`src/rtl/simple_axi_pkg.sv`:
```
// Shared types and constants for the single-beat AXI slave memory.
// Latency: n/a (types and a pure address-decode function only).
// Backpressure: n/a.
package simple_axi_pkg;

    localparam int AXI_ADDR_W = 32;
    localparam int AXI_DATA_W = 64;
    localparam int AXI_STRB_W = AXI_DATA_W / 8;

    typedef enum logic [1:0] {
        OKAY   = 2'b00,
        EXOKAY = 2'b01,
        SLVERR = 2'b10,
        DECERR = 2'b11
    } resp_t;

    typedef enum logic [2:0] {
        BYTE  = 3'd0,
        HALF  = 3'd1,
        WORD  = 3'd2,
        DWORD = 3'd3
    } size_t;

    typedef enum logic [1:0] {
        W_IDLE = 2'd0,
        W_DATA = 2'd1,
        W_RESP = 2'd2
    } w_state_t;

    typedef enum logic {
        R_IDLE = 1'b0,
        R_DATA = 1'b1
    } r_state_t;

    typedef struct packed {
        logic [AXI_ADDR_W-1:0] addr;
        logic [2:0]            size;
    } req_t;

    // Out-of-range beats decode before misalignment so DECERR wins.
    function automatic resp_t access_resp(input logic [AXI_ADDR_W-1:0] addr,
                                          input logic [2:0]            size,
                                          input int unsigned           depth);
        logic [AXI_ADDR_W:0]   last_byte;
        logic [AXI_ADDR_W-1:0] mask;
        last_byte = {1'b0, addr & ~32'h7} + 33'd7;
        mask      = (32'(1) << size) - 32'(1);
        if (last_byte >= 33'(depth))
            return DECERR;
        if ((addr & mask) != '0)
            return SLVERR;
        return OKAY;
    endfunction

endpackage

```
`src/rtl/axi_wait_counter.sv`:
```
// Per-channel wait-state down-counter; zero flags that the channel may accept.
// Latency: loads on the cycle after load, then decrements once per cycle to 0.
// Backpressure: none; the owning FSM gates its ready on zero.
module axi_wait_counter #(
    parameter int W = 4
) (
    input  logic         clk,
    input  logic         rst_n,
    input  logic         load,
    input  logic [W-1:0] value,
    output logic         zero
);

    logic [W-1:0] cnt;

    always_ff @(posedge clk or negedge rst_n) begin
        if (!rst_n)
            cnt <= '0;
        else if (load)
            cnt <= value;
        else if (cnt != '0)
            cnt <= cnt - 1'b1;
    end

    assign zero = (cnt == '0);

endmodule

```
`src/rtl/simple_axi_slave_mem.sv`:
```
// Single-beat AXI slave over a DEPTH-byte memory; AXI_SLAVE_DELAY_EN adds i_delay wait states.
// Latency: AW->bvalid 2 edges, AR->rvalid 1 edge (plus wait states when enabled).
// Backpressure: one outstanding write and one read; busy channels hold ready low.
module simple_axi_slave_mem
    import simple_axi_pkg::*;
#(
    parameter int DEPTH = 128
) (
    input  logic                  i_clk,
    input  logic                  i_rst_n,
`ifdef AXI_SLAVE_DELAY_EN
    input  logic [3:0]            i_delay,
`endif
    input  logic                  s_axi_awvalid,
    output logic                  s_axi_awready,
    input  logic [AXI_ADDR_W-1:0] s_axi_awaddr,
    input  logic [2:0]            s_axi_awsize,
    input  logic                  s_axi_wvalid,
    output logic                  s_axi_wready,
    input  logic [AXI_DATA_W-1:0] s_axi_wdata,
    input  logic [AXI_STRB_W-1:0] s_axi_wstrb,
    input  logic                  s_axi_wlast,
    output logic                  s_axi_bvalid,
    input  logic                  s_axi_bready,
    output logic [1:0]            s_axi_bresp,
    input  logic                  s_axi_arvalid,
    output logic                  s_axi_arready,
    input  logic [AXI_ADDR_W-1:0] s_axi_araddr,
    input  logic [2:0]            s_axi_arsize,
    output logic                  s_axi_rvalid,
    input  logic                  s_axi_rready,
    output logic [AXI_DATA_W-1:0] s_axi_rdata,
    output logic [1:0]            s_axi_rresp,
    output logic                  s_axi_rlast
);

    localparam int IDX_W = $clog2(DEPTH);

    logic [7:0]            mem [DEPTH];
    w_state_t              w_state, w_next;
    r_state_t              r_state, r_next;
    req_t                  aw_req;
    resp_t                 w_resp, r_resp, b_resp_q, r_resp_q;
    logic [AXI_DATA_W-1:0] r_word, r_data_q;
    logic [IDX_W-1:0]      w_base, r_base;
    logic                  w_go, r_go;
    logic                  aw_hs, w_hs, b_hs, ar_hs, r_hs;
    logic                  unused_wlast;

    assign unused_wlast = s_axi_wlast;

`ifdef AXI_SLAVE_DELAY_EN
    logic w_load, r_load;
    assign w_load = (w_next != w_state) && (w_next == W_IDLE || w_next == W_DATA);
    assign r_load = (r_next != r_state) && (r_next == R_IDLE);

    axi_wait_counter #(.W(4)) u_w_wait (
        .clk(i_clk), .rst_n(i_rst_n), .load(w_load), .value(i_delay), .zero(w_go)
    );
    axi_wait_counter #(.W(4)) u_r_wait (
        .clk(i_clk), .rst_n(i_rst_n), .load(r_load), .value(i_delay), .zero(r_go)
    );
`else
    assign w_go = 1'b1;
    assign r_go = 1'b1;
`endif

    assign aw_hs = s_axi_awvalid && s_axi_awready;
    assign w_hs  = s_axi_wvalid  && s_axi_wready;
    assign b_hs  = s_axi_bvalid  && s_axi_bready;
    assign ar_hs = s_axi_arvalid && s_axi_arready;
    assign r_hs  = s_axi_rvalid  && s_axi_rready;

    assign w_resp = access_resp(aw_req.addr, aw_req.size, DEPTH);
    assign r_resp = access_resp(s_axi_araddr, s_axi_arsize, DEPTH);
    assign w_base = aw_req.addr[IDX_W-1:0] & ~IDX_W'(7);
    assign r_base = s_axi_araddr[IDX_W-1:0] & ~IDX_W'(7);

    always_ff @(posedge i_clk or negedge i_rst_n) begin
        if (!i_rst_n) begin
            w_state <= W_IDLE;
            r_state <= R_IDLE;
        end else begin
            w_state <= w_next;
            r_state <= r_next;
        end
    end

    always_comb begin
        w_next = w_state;
        unique case (w_state)
            W_IDLE:  if (aw_hs) w_next = W_DATA;
            W_DATA:  if (w_hs)  w_next = W_RESP;
            W_RESP:  if (b_hs)  w_next = W_IDLE;
            default: w_next = W_IDLE;
        endcase
    end

    always_comb begin
        r_next = r_state;
        unique case (r_state)
            R_IDLE:  if (ar_hs) r_next = R_DATA;
            R_DATA:  if (r_hs)  r_next = R_IDLE;
            default: r_next = R_IDLE;
        endcase
    end

    // Readies also drop combinationally while reset is held.
    always_comb begin
        s_axi_awready = i_rst_n && (w_state == W_IDLE) && w_go;
        s_axi_wready  = i_rst_n && (w_state == W_DATA) && w_go;
        s_axi_bvalid  = (w_state == W_RESP);
        s_axi_arready = i_rst_n && (r_state == R_IDLE) && r_go;
        s_axi_rvalid  = (r_state == R_DATA);
        s_axi_rlast   = (r_state == R_DATA);
        s_axi_bresp   = b_resp_q;
        s_axi_rresp   = r_resp_q;
        s_axi_rdata   = r_data_q;
    end

    always_comb begin
        r_word = '0;
        for (int k = 0; k < AXI_STRB_W; k++)
            r_word[8*k +: 8] = mem[r_base + IDX_W'(k)];
    end

    always_ff @(posedge i_clk or negedge i_rst_n) begin
        if (!i_rst_n) begin
            aw_req   <= '0;
            b_resp_q <= OKAY;
            r_resp_q <= OKAY;
            r_data_q <= '0;
        end else begin
            if (aw_hs)
                aw_req <= '{addr: s_axi_awaddr, size: s_axi_awsize};
            if (w_hs)
                b_resp_q <= w_resp;
            if (ar_hs) begin
                r_resp_q <= r_resp;
                r_data_q <= (r_resp == OKAY) ? r_word : '0;
            end
        end
    end

    // Reads sample mem before this edge's write lands, so a same-cycle read sees old data.
    always_ff @(posedge i_clk or negedge i_rst_n) begin
        if (!i_rst_n) begin
            for (int i = 0; i < DEPTH; i++)
                mem[i] <= 8'h00;
        end else if (w_hs && w_resp == OKAY) begin
            for (int k = 0; k < AXI_STRB_W; k++)
                if (s_axi_wstrb[k])
                    mem[w_base + IDX_W'(k)] <= s_axi_wdata[8*k +: 8];
        end
    end

endmodule

```
`config.mk`:
```
export PLATFORM = asap7
export DESIGN_NAME = simple_axi_slave_mem
export DESIGN_NICKNAME = d
export VERILOG_FILES = /design/src/rtl/simple_axi_pkg.sv /design/src/rtl/axi_wait_counter.sv /design/src/rtl/simple_axi_slave_mem.sv
export SDC_FILE = /design/constraint.sdc
export NUM_CORES = 2
export LEC_CHECK = 0
export ABC_AREA = 1
export BUFFER_PORTS_ARGS = -buffer_cell BUFx2_ASAP7_75t_R
export CAP_MARGIN = 20
export CORE_MARGIN = 1
export CORE_UTILIZATION = 60
export CORNER = BC
export DETAILED_ROUTE_END_ITERATION = 10
export PLACE_DENSITY = 0.79
export SYNTH_ARGS = -nofsm -noshare
export SYNTH_HDL_FRONTEND = slang
export SYNTH_SLANG_ARGS = --single-unit
```
`constraint.sdc`:
```
# times in ps, capacitances in fF
create_clock -name i_clk -period 440 [get_ports i_clk]
set_input_delay 88 -clock i_clk [delete_from_list [all_inputs] [get_ports i_clk]]
set_output_delay 88 -clock i_clk [all_outputs]
set_load 1 [all_outputs]
```
# After elaboration in Yosys (flattened, before gate mapping)
# Cells that the tools add are included.
[word_totals] reg_bits=1130 input_bits=150 out_inout_bits=74 elab_cells=313
[classes] add_sub_neg=18 order_cmp=26 n_eq_ne=5 shift=2 n_mux=85 n_bitwise=19 reduce_logical=23
[op_table] operator="$mux 1024" count=15
[op_table] operator="$bwmux 1024" count=8
[op_table] operator="$bmux 8 s7" count=8
[op_table] operator="$demux 8 s7" count=8
[op_table] operator="$mux 8" count=24
[op_table] operator="$ge 8x8->1 const B" count=16
[op_table] operator="$not 7->8" count=16
[op_table] operator="$add 32x3->33 const B" count=2
[op_table] operator="$ge 33x8->1 const B" count=2
[op_table] operator="$and 32x32->32" count=2
[op_table] operator="$lt 8x1->1 const B" count=8
[op_table] operator="$mux 64" count=1
[op_table] operator="$reduce_bool 32->1" count=2
[op_table] operator="$shl 1x3->32 const A" count=2
[op_table] operator="$sub 32x2->32 const B" count=2
[op_table] operator="$add 7x3->7 const B" count=8
[op_table] operator="$add 7x2->7 const B" count=4
[op_table] operator="$mux 2" count=11
[op_table] operator="$logic_and 1x1->1" count=17
[op_table] operator="$add 7x1->7 const B" count=2
[op_table] operator="$mux 1" count=8
[op_table] operator="$logic_not 2->1" count=3
[op_table] operator="$pmux 2 s3" count=1
[op_table] operator="$ne 2x2->1 const B" count=2
[op_table] operator="other kinds (6)" count=6

# Logic depth before layout (Yosys ltp)
[logic_depth] ltp_word=31 depth_mapped=11 ltp_nobuf=9

# Least setup slack after synthesis
# OpenSTA, ideal clock, no wires.
[synth_path] path_type="input -> register" from="input i_rst_n" to="register mem[1007] (netlist name)" setup_time_ps=15.1 arrival_ps=262.9 required_ps=424.9 slack_ps=162.0 path_stages=9 n_path_buf=2 cell_sequence="AND4x1 > NAND2x1 > NOR2x2 > INVx4 > NOR3x2 > BUFx12f > BUFx12f > AOI21x1 > NOR2x1"
[synth_via] elab_chain_cells=3
[synth_rtl] element="from (decl)" line_no="simple_axi_slave_mem.sv:10" rtl="input logic i_rst_n,"
[synth_rtl] element="$logic_and 1x1->1" line_no="simple_axi_slave_mem.sv:111" rtl="s_axi_wready = i_rst_n && (w_state == W_DATA) && w_go;"
[synth_rtl] element="$logic_and 1x1->1" line_no="simple_axi_slave_mem.sv:69" rtl="assign w_hs = s_axi_wvalid && s_axi_wready;"
[synth_rtl] element="$logic_and 1x1->1" line_no="simple_axi_slave_mem.sv:150" rtl="end else if (w_hs && w_resp == OKAY) begin"
[synth_rtl] element="to (signal, indexed assignment)" line_no="simple_axi_slave_mem.sv:153" rtl="mem[w_base + IDX_W'(k)] <= s_axi_wdata[8*k +: 8];"
[synth_rtl] element="to (decl)" line_no="simple_axi_slave_mem.sv:39" rtl="logic [7:0] mem [DEPTH];"
# No other way between the ends.
# A chain may end at the register's enable or synchronous reset.

# Final worst setup path
[layout_path] from="register aw_req[7] (netlist name)" to="register mem[340] (netlist name)"
[layout_via] elab_chain_cells=28 elab_cells_between_ends=90 cone_classes="8 x add/sub; 17 x order compare; 45 x mux; 9 x bitwise; 11 x reduce/logical"
[layout_rtl] element="from (decl)" line_no="simple_axi_slave_mem.sv:42" rtl="req_t aw_req;"
[layout_rtl] element="from (signal assigned)" line_no="simple_axi_slave_mem.sv:135" rtl="aw_req <= '{addr: s_axi_awaddr, size: s_axi_awsize};"
[layout_rtl] element="parallel branches: the longest is 28 deep, another holds $ge 8x8->1"
# Several ways; the timed one is not identified. The select of a mux whose other input is x is not followed.

==> impl_metrics.json <==
{
  "drt_iter0_markers": 1737,
  "yosys_most_used_dff": "DFFASRHQNx1_ASAP7_75t_R",
  "min_path_cells": 2,
  "max-vdd-ir-drop_uv": 8300,
  "reg2reg_setup_slack_ps": 35,
  "timing_max_transition_violations_final": 47,
  "dpl_cell_area_um2": 1140,
  "final_core_utilization_pct": 63.7,
  "clock_skew_ps": 10.3,
  "cp_slowest_cell": "NAND3x2_ASAP7_75t_R",
  "detail_route.first_pass.iterations": 5,
  "dominant_combinational_cell_family_by_area_after_synthesis": "simple AND/OR/NAND/NOR gates",
  "grt_pass1_vias": 68800,
  "ctsHoldBuffers": 0,
  "failing_checks": "slew limit",
  "clkSinkCount": 1130,
  "worst_r2r_path_depth": 8,
  "top_level_ports": 224,
  "timing.rr.start": "aw_req[7]",
  "max_cap_viol_count": 0,
  "worst_hold_slack_ps": 16.0,
  "max_stage_delay_ps": 77,
  "holdPathEnd": "s_axi_rlast",
  "yosys.cell_types.count": 31,
  "cp.required_ps": 499,
  "cts_tree": "built",
  "final_layout_size_suffix_gt1_share_pct": 7.64,
  "worst_slew_pin_slew_ps": 391,
  "clk-insertion-delay-late_ps": 80,
  "cts_bufs_inserted": 59,
  "wire_length_per_cell_after_detailed_routing_um": 2.90,
  "power_per_cell_area_nw_per_um2": 7110,
  "core_region_area_um2": 1850,
  "setup_repair_after_global_routing_missed_its_margin": "no",
  "final_area_um2": 1180,
  "final_antenna_net_count": 0,
  "multi_input_area_um2": 555,
  "synthCells": 8131,
  "syn2layout_area_growth_pct": 5.64,
  "setup.worst_path.class": "reg2reg",
  "detailroute.via_count": 76600,
  "final_net_count": 9125,
  "timing.final.ws_setup_ps": 35.2,
  "cts.htree.levels": 2,
  "min_period_ps": 405,
  "yosys_register_bits": 1130,
  "preCtsSetupSlack_ps": 53.7,
  "grt_pass1_wl_um": 40700,
  "min_path_type": "in2reg",
  "power_leakage_nw": 531,
  "grt_overflow_total": 0,
  "synth.top_cells.by_count": "INVx1_ASAP7_75t_R, DFFASRHQNx1_ASAP7_75t_R, NOR2x1_ASAP7_75t_R",
  "total_number_of_yosys_warnings": 1,
  "grt_util_all_layers_pct": 15.8,
  "drcViolationCount": 0,
  "post_drt_via_cell_ratio": 8.13,
  "timing.critical_path.arrival_ps": 464,
  "num-fill-cells": 9133,
  "totalWireLength_um": 27300,
  "post-synth-top-area-fraction_pct": 38.5,
  "cts_resized": 0,
  "synthSimpleGateAreaFrac_pct": 28.0,
  "synth-xor-area-share_pct": 0,
  "asyncSetResetFlopFracSynth_pct": 100,
  "terminus_of_the_critical_flop_to_flop_path": "mem[340]",
  "max-clock-path-buffers": 3,
  "cts_setup_buffers": 0,
  "synth_area_um2": 1110,
  "regArea_um2": 428,
  "synth.most_common_cell": "INVx1_ASAP7_75t_R",
  "end_kind": "flop",
  "critPathLaunchType": "flop",
  "gpl.final_weighted_congestion": 0.581,
  "synth.avg_cell_area_um2": 0.137,
  "io_buffers": 222,
  "hold_path_startpoint": "s_axi_rready",
  "synth.yosys.seq_area_share_pct": 38.5,
  "min_period_over_period_pct": 92.0,
  "cell_chain_of_the_critical_path": "NAND2x1 > OAI21x1 > AOI21x1 > NOR3x2 > NAND3x2 > BUFx24 > NOR3x1 > NOR2x1",
  "hpwl_after_detailed_placement_um": 16100,
  "synth_adder_area_share_pct": 0,
  "floorplan.die_area_um2": 2030,
  "clock.fmax_mhz": 2470,
  "synth_compound_gate_area_share_pct": 21.8,
  "initial_core_util_pct": 60.3,
  "cts.root.buffer_cell": "BUFx16f_ASAP7_75t_R",
  "number_of_endpoints_failing_setup_at_the_final_stage": 0,
  "worst_slew_margin_rel_pct": -22.3,
  "fin_setup_tns_ps": 0,
  "yosys-top-cells-area": "DFFASRHQNx1_ASAP7_75t_R, NOR3x1_ASAP7_75t_R, AOI21x1_ASAP7_75t_R, NOR2x1_ASAP7_75t_R, AO21x1_ASAP7_75t_R",
  "yosysTopAreaCell": "DFFASRHQNx1_ASAP7_75t_R",
  "floorplan.die.height_um": 45.1,
  "final_hold_violation_count": 0,
  "grt_max_degree": 114,
  "critPathMaxFanout": 45,
  "clk_pin_slew_worst_paths_ps": 18,
  "antenna_cell_count": 0,
  "status": "finished, violations left",
  "placement_rows": 159,
  "fp.dieW_um": 45.1
}
-- per-layer routing --
metal | track usage [%] | vias up | wire (um)
M1 | - | 26600 | -
M2 | 36.8 | 42500 | 7880
M3 | 33.8 | 7015 | 14000
M4 | 4.11 | 499 | 4770
M5 | 2.42 | 19 | 658
M6 | 0 | 3 | 17
M7 | 0.0135 | - | 2
-- cell families after synthesis --
kind of cell	count (synthesis)
flip-flops	1130
AO/OA/AOI/OAI	2357
AND/OR/NAND/NOR	2666
other	1
buffers and inverters	1977
-- critical path: cells and delay by family (launching register included) --
| family | cells | cell delay, ps |
|---|---|---|
| compound gates | 2 | 34 |
| buf+inv | 1 | 39 |
| simple gates | 5 | 171 |
| flops | 1 | 63 |
-- registers in the layout, summed over array words and instances, names as in the netlist --
signal       flops
mem           1024
s_axi_rdata     64
aw_req          35
s_axi_bresp      2
s_axi_rresp      2
w_state          2
s_axi_rlast      1
-- worst max-delay path by stage --
stage / end / startpoint / cells past startpoint / slack [ps]
floorplan: mem[1007] / i_rst_n / 9 / 162
global placement: mem[981] / i_rst_n / 9 / 53
detailed placement: mem[405] / i_rst_n / 9 / 54
CTS: mem[532] / aw_req[7] / 8 / 67
global route: mem[532] / aw_req[7] / 8 / 36
finish: mem[340] / aw_req[7] / 8 / 35
-- layout by cell type (no fill, tap or decap), types with 2 or more instances in the layout --
cell,instances
OAI21x1_ASAP7_75t_R,323
BUFx2_ASAP7_75t_R,227
NOR3x1_ASAP7_75t_R,897
AND3x1_ASAP7_75t_R,148
OR2x2_ASAP7_75t_R,2
BUFx16f_ASAP7_75t_R,5
NAND3x2_ASAP7_75t_R,10
AND2x2_ASAP7_75t_R,22
CKINVDCx6p67_ASAP7_75t_R,2
INVx5_ASAP7_75t_R,3
NOR3x2_ASAP7_75t_R,9
OR4x1_ASAP7_75t_R,3
BUFx24_ASAP7_75t_R,62
BUFx6f_ASAP7_75t_R,104
AND4x1_ASAP7_75t_R,3
INVx3_ASAP7_75t_R,31
OA21x2_ASAP7_75t_R,36
TIEHIx1_ASAP7_75t_R,1130
AOI21x1_ASAP7_75t_R,899
NAND2x1_ASAP7_75t_R,317
BUFx12_ASAP7_75t_R,13
NOR2x1_ASAP7_75t_R,1112
INVx1_ASAP7_75t_R,1140
INVx4_ASAP7_75t_R,3
AO21x1_ASAP7_75t_R,1097
DFFASRHQNx1_ASAP7_75t_R,1130
AND3x2_ASAP7_75t_R,8
NAND3x1_ASAP7_75t_R,133
BUFx3_ASAP7_75t_R,136
BUFx8_ASAP7_75t_R,12
-- where the power goes --
part,switching [mW],total (mW),internal (mW)
Clock,1.44,3.59,2.16
Sequential,0.0808,2.32,2.23
Combinational,1.93,2.45,0.513
-- cell type report --
cell class / instances / area share (%)
sequential: 1130 / 36.4
timing repair buffer: 467 / 3.92
tap: 398 / 0.987
clock buffer: 93 / 2.68
tie: 1130 / 4.21
inverter: 1164 / 4.39
multi-input combinational: 5023 / 47.2
clock inverter: 16 / 0.156
-- metrics by stage --
| stage | power (mW) | cells |
|---|---|---|
| after floorplan | 4.25 | 9260 |
| after global placement | 4.77 | 9312 |
| after detailed placement | 4.78 | 9312 |
| after CTS | 8.31 | 9421 |
| after global routing | 8.51 | 9421 |
| final | 8.35 | 9421 |
No activity file was read; power rests on OpenSTA's default activity.
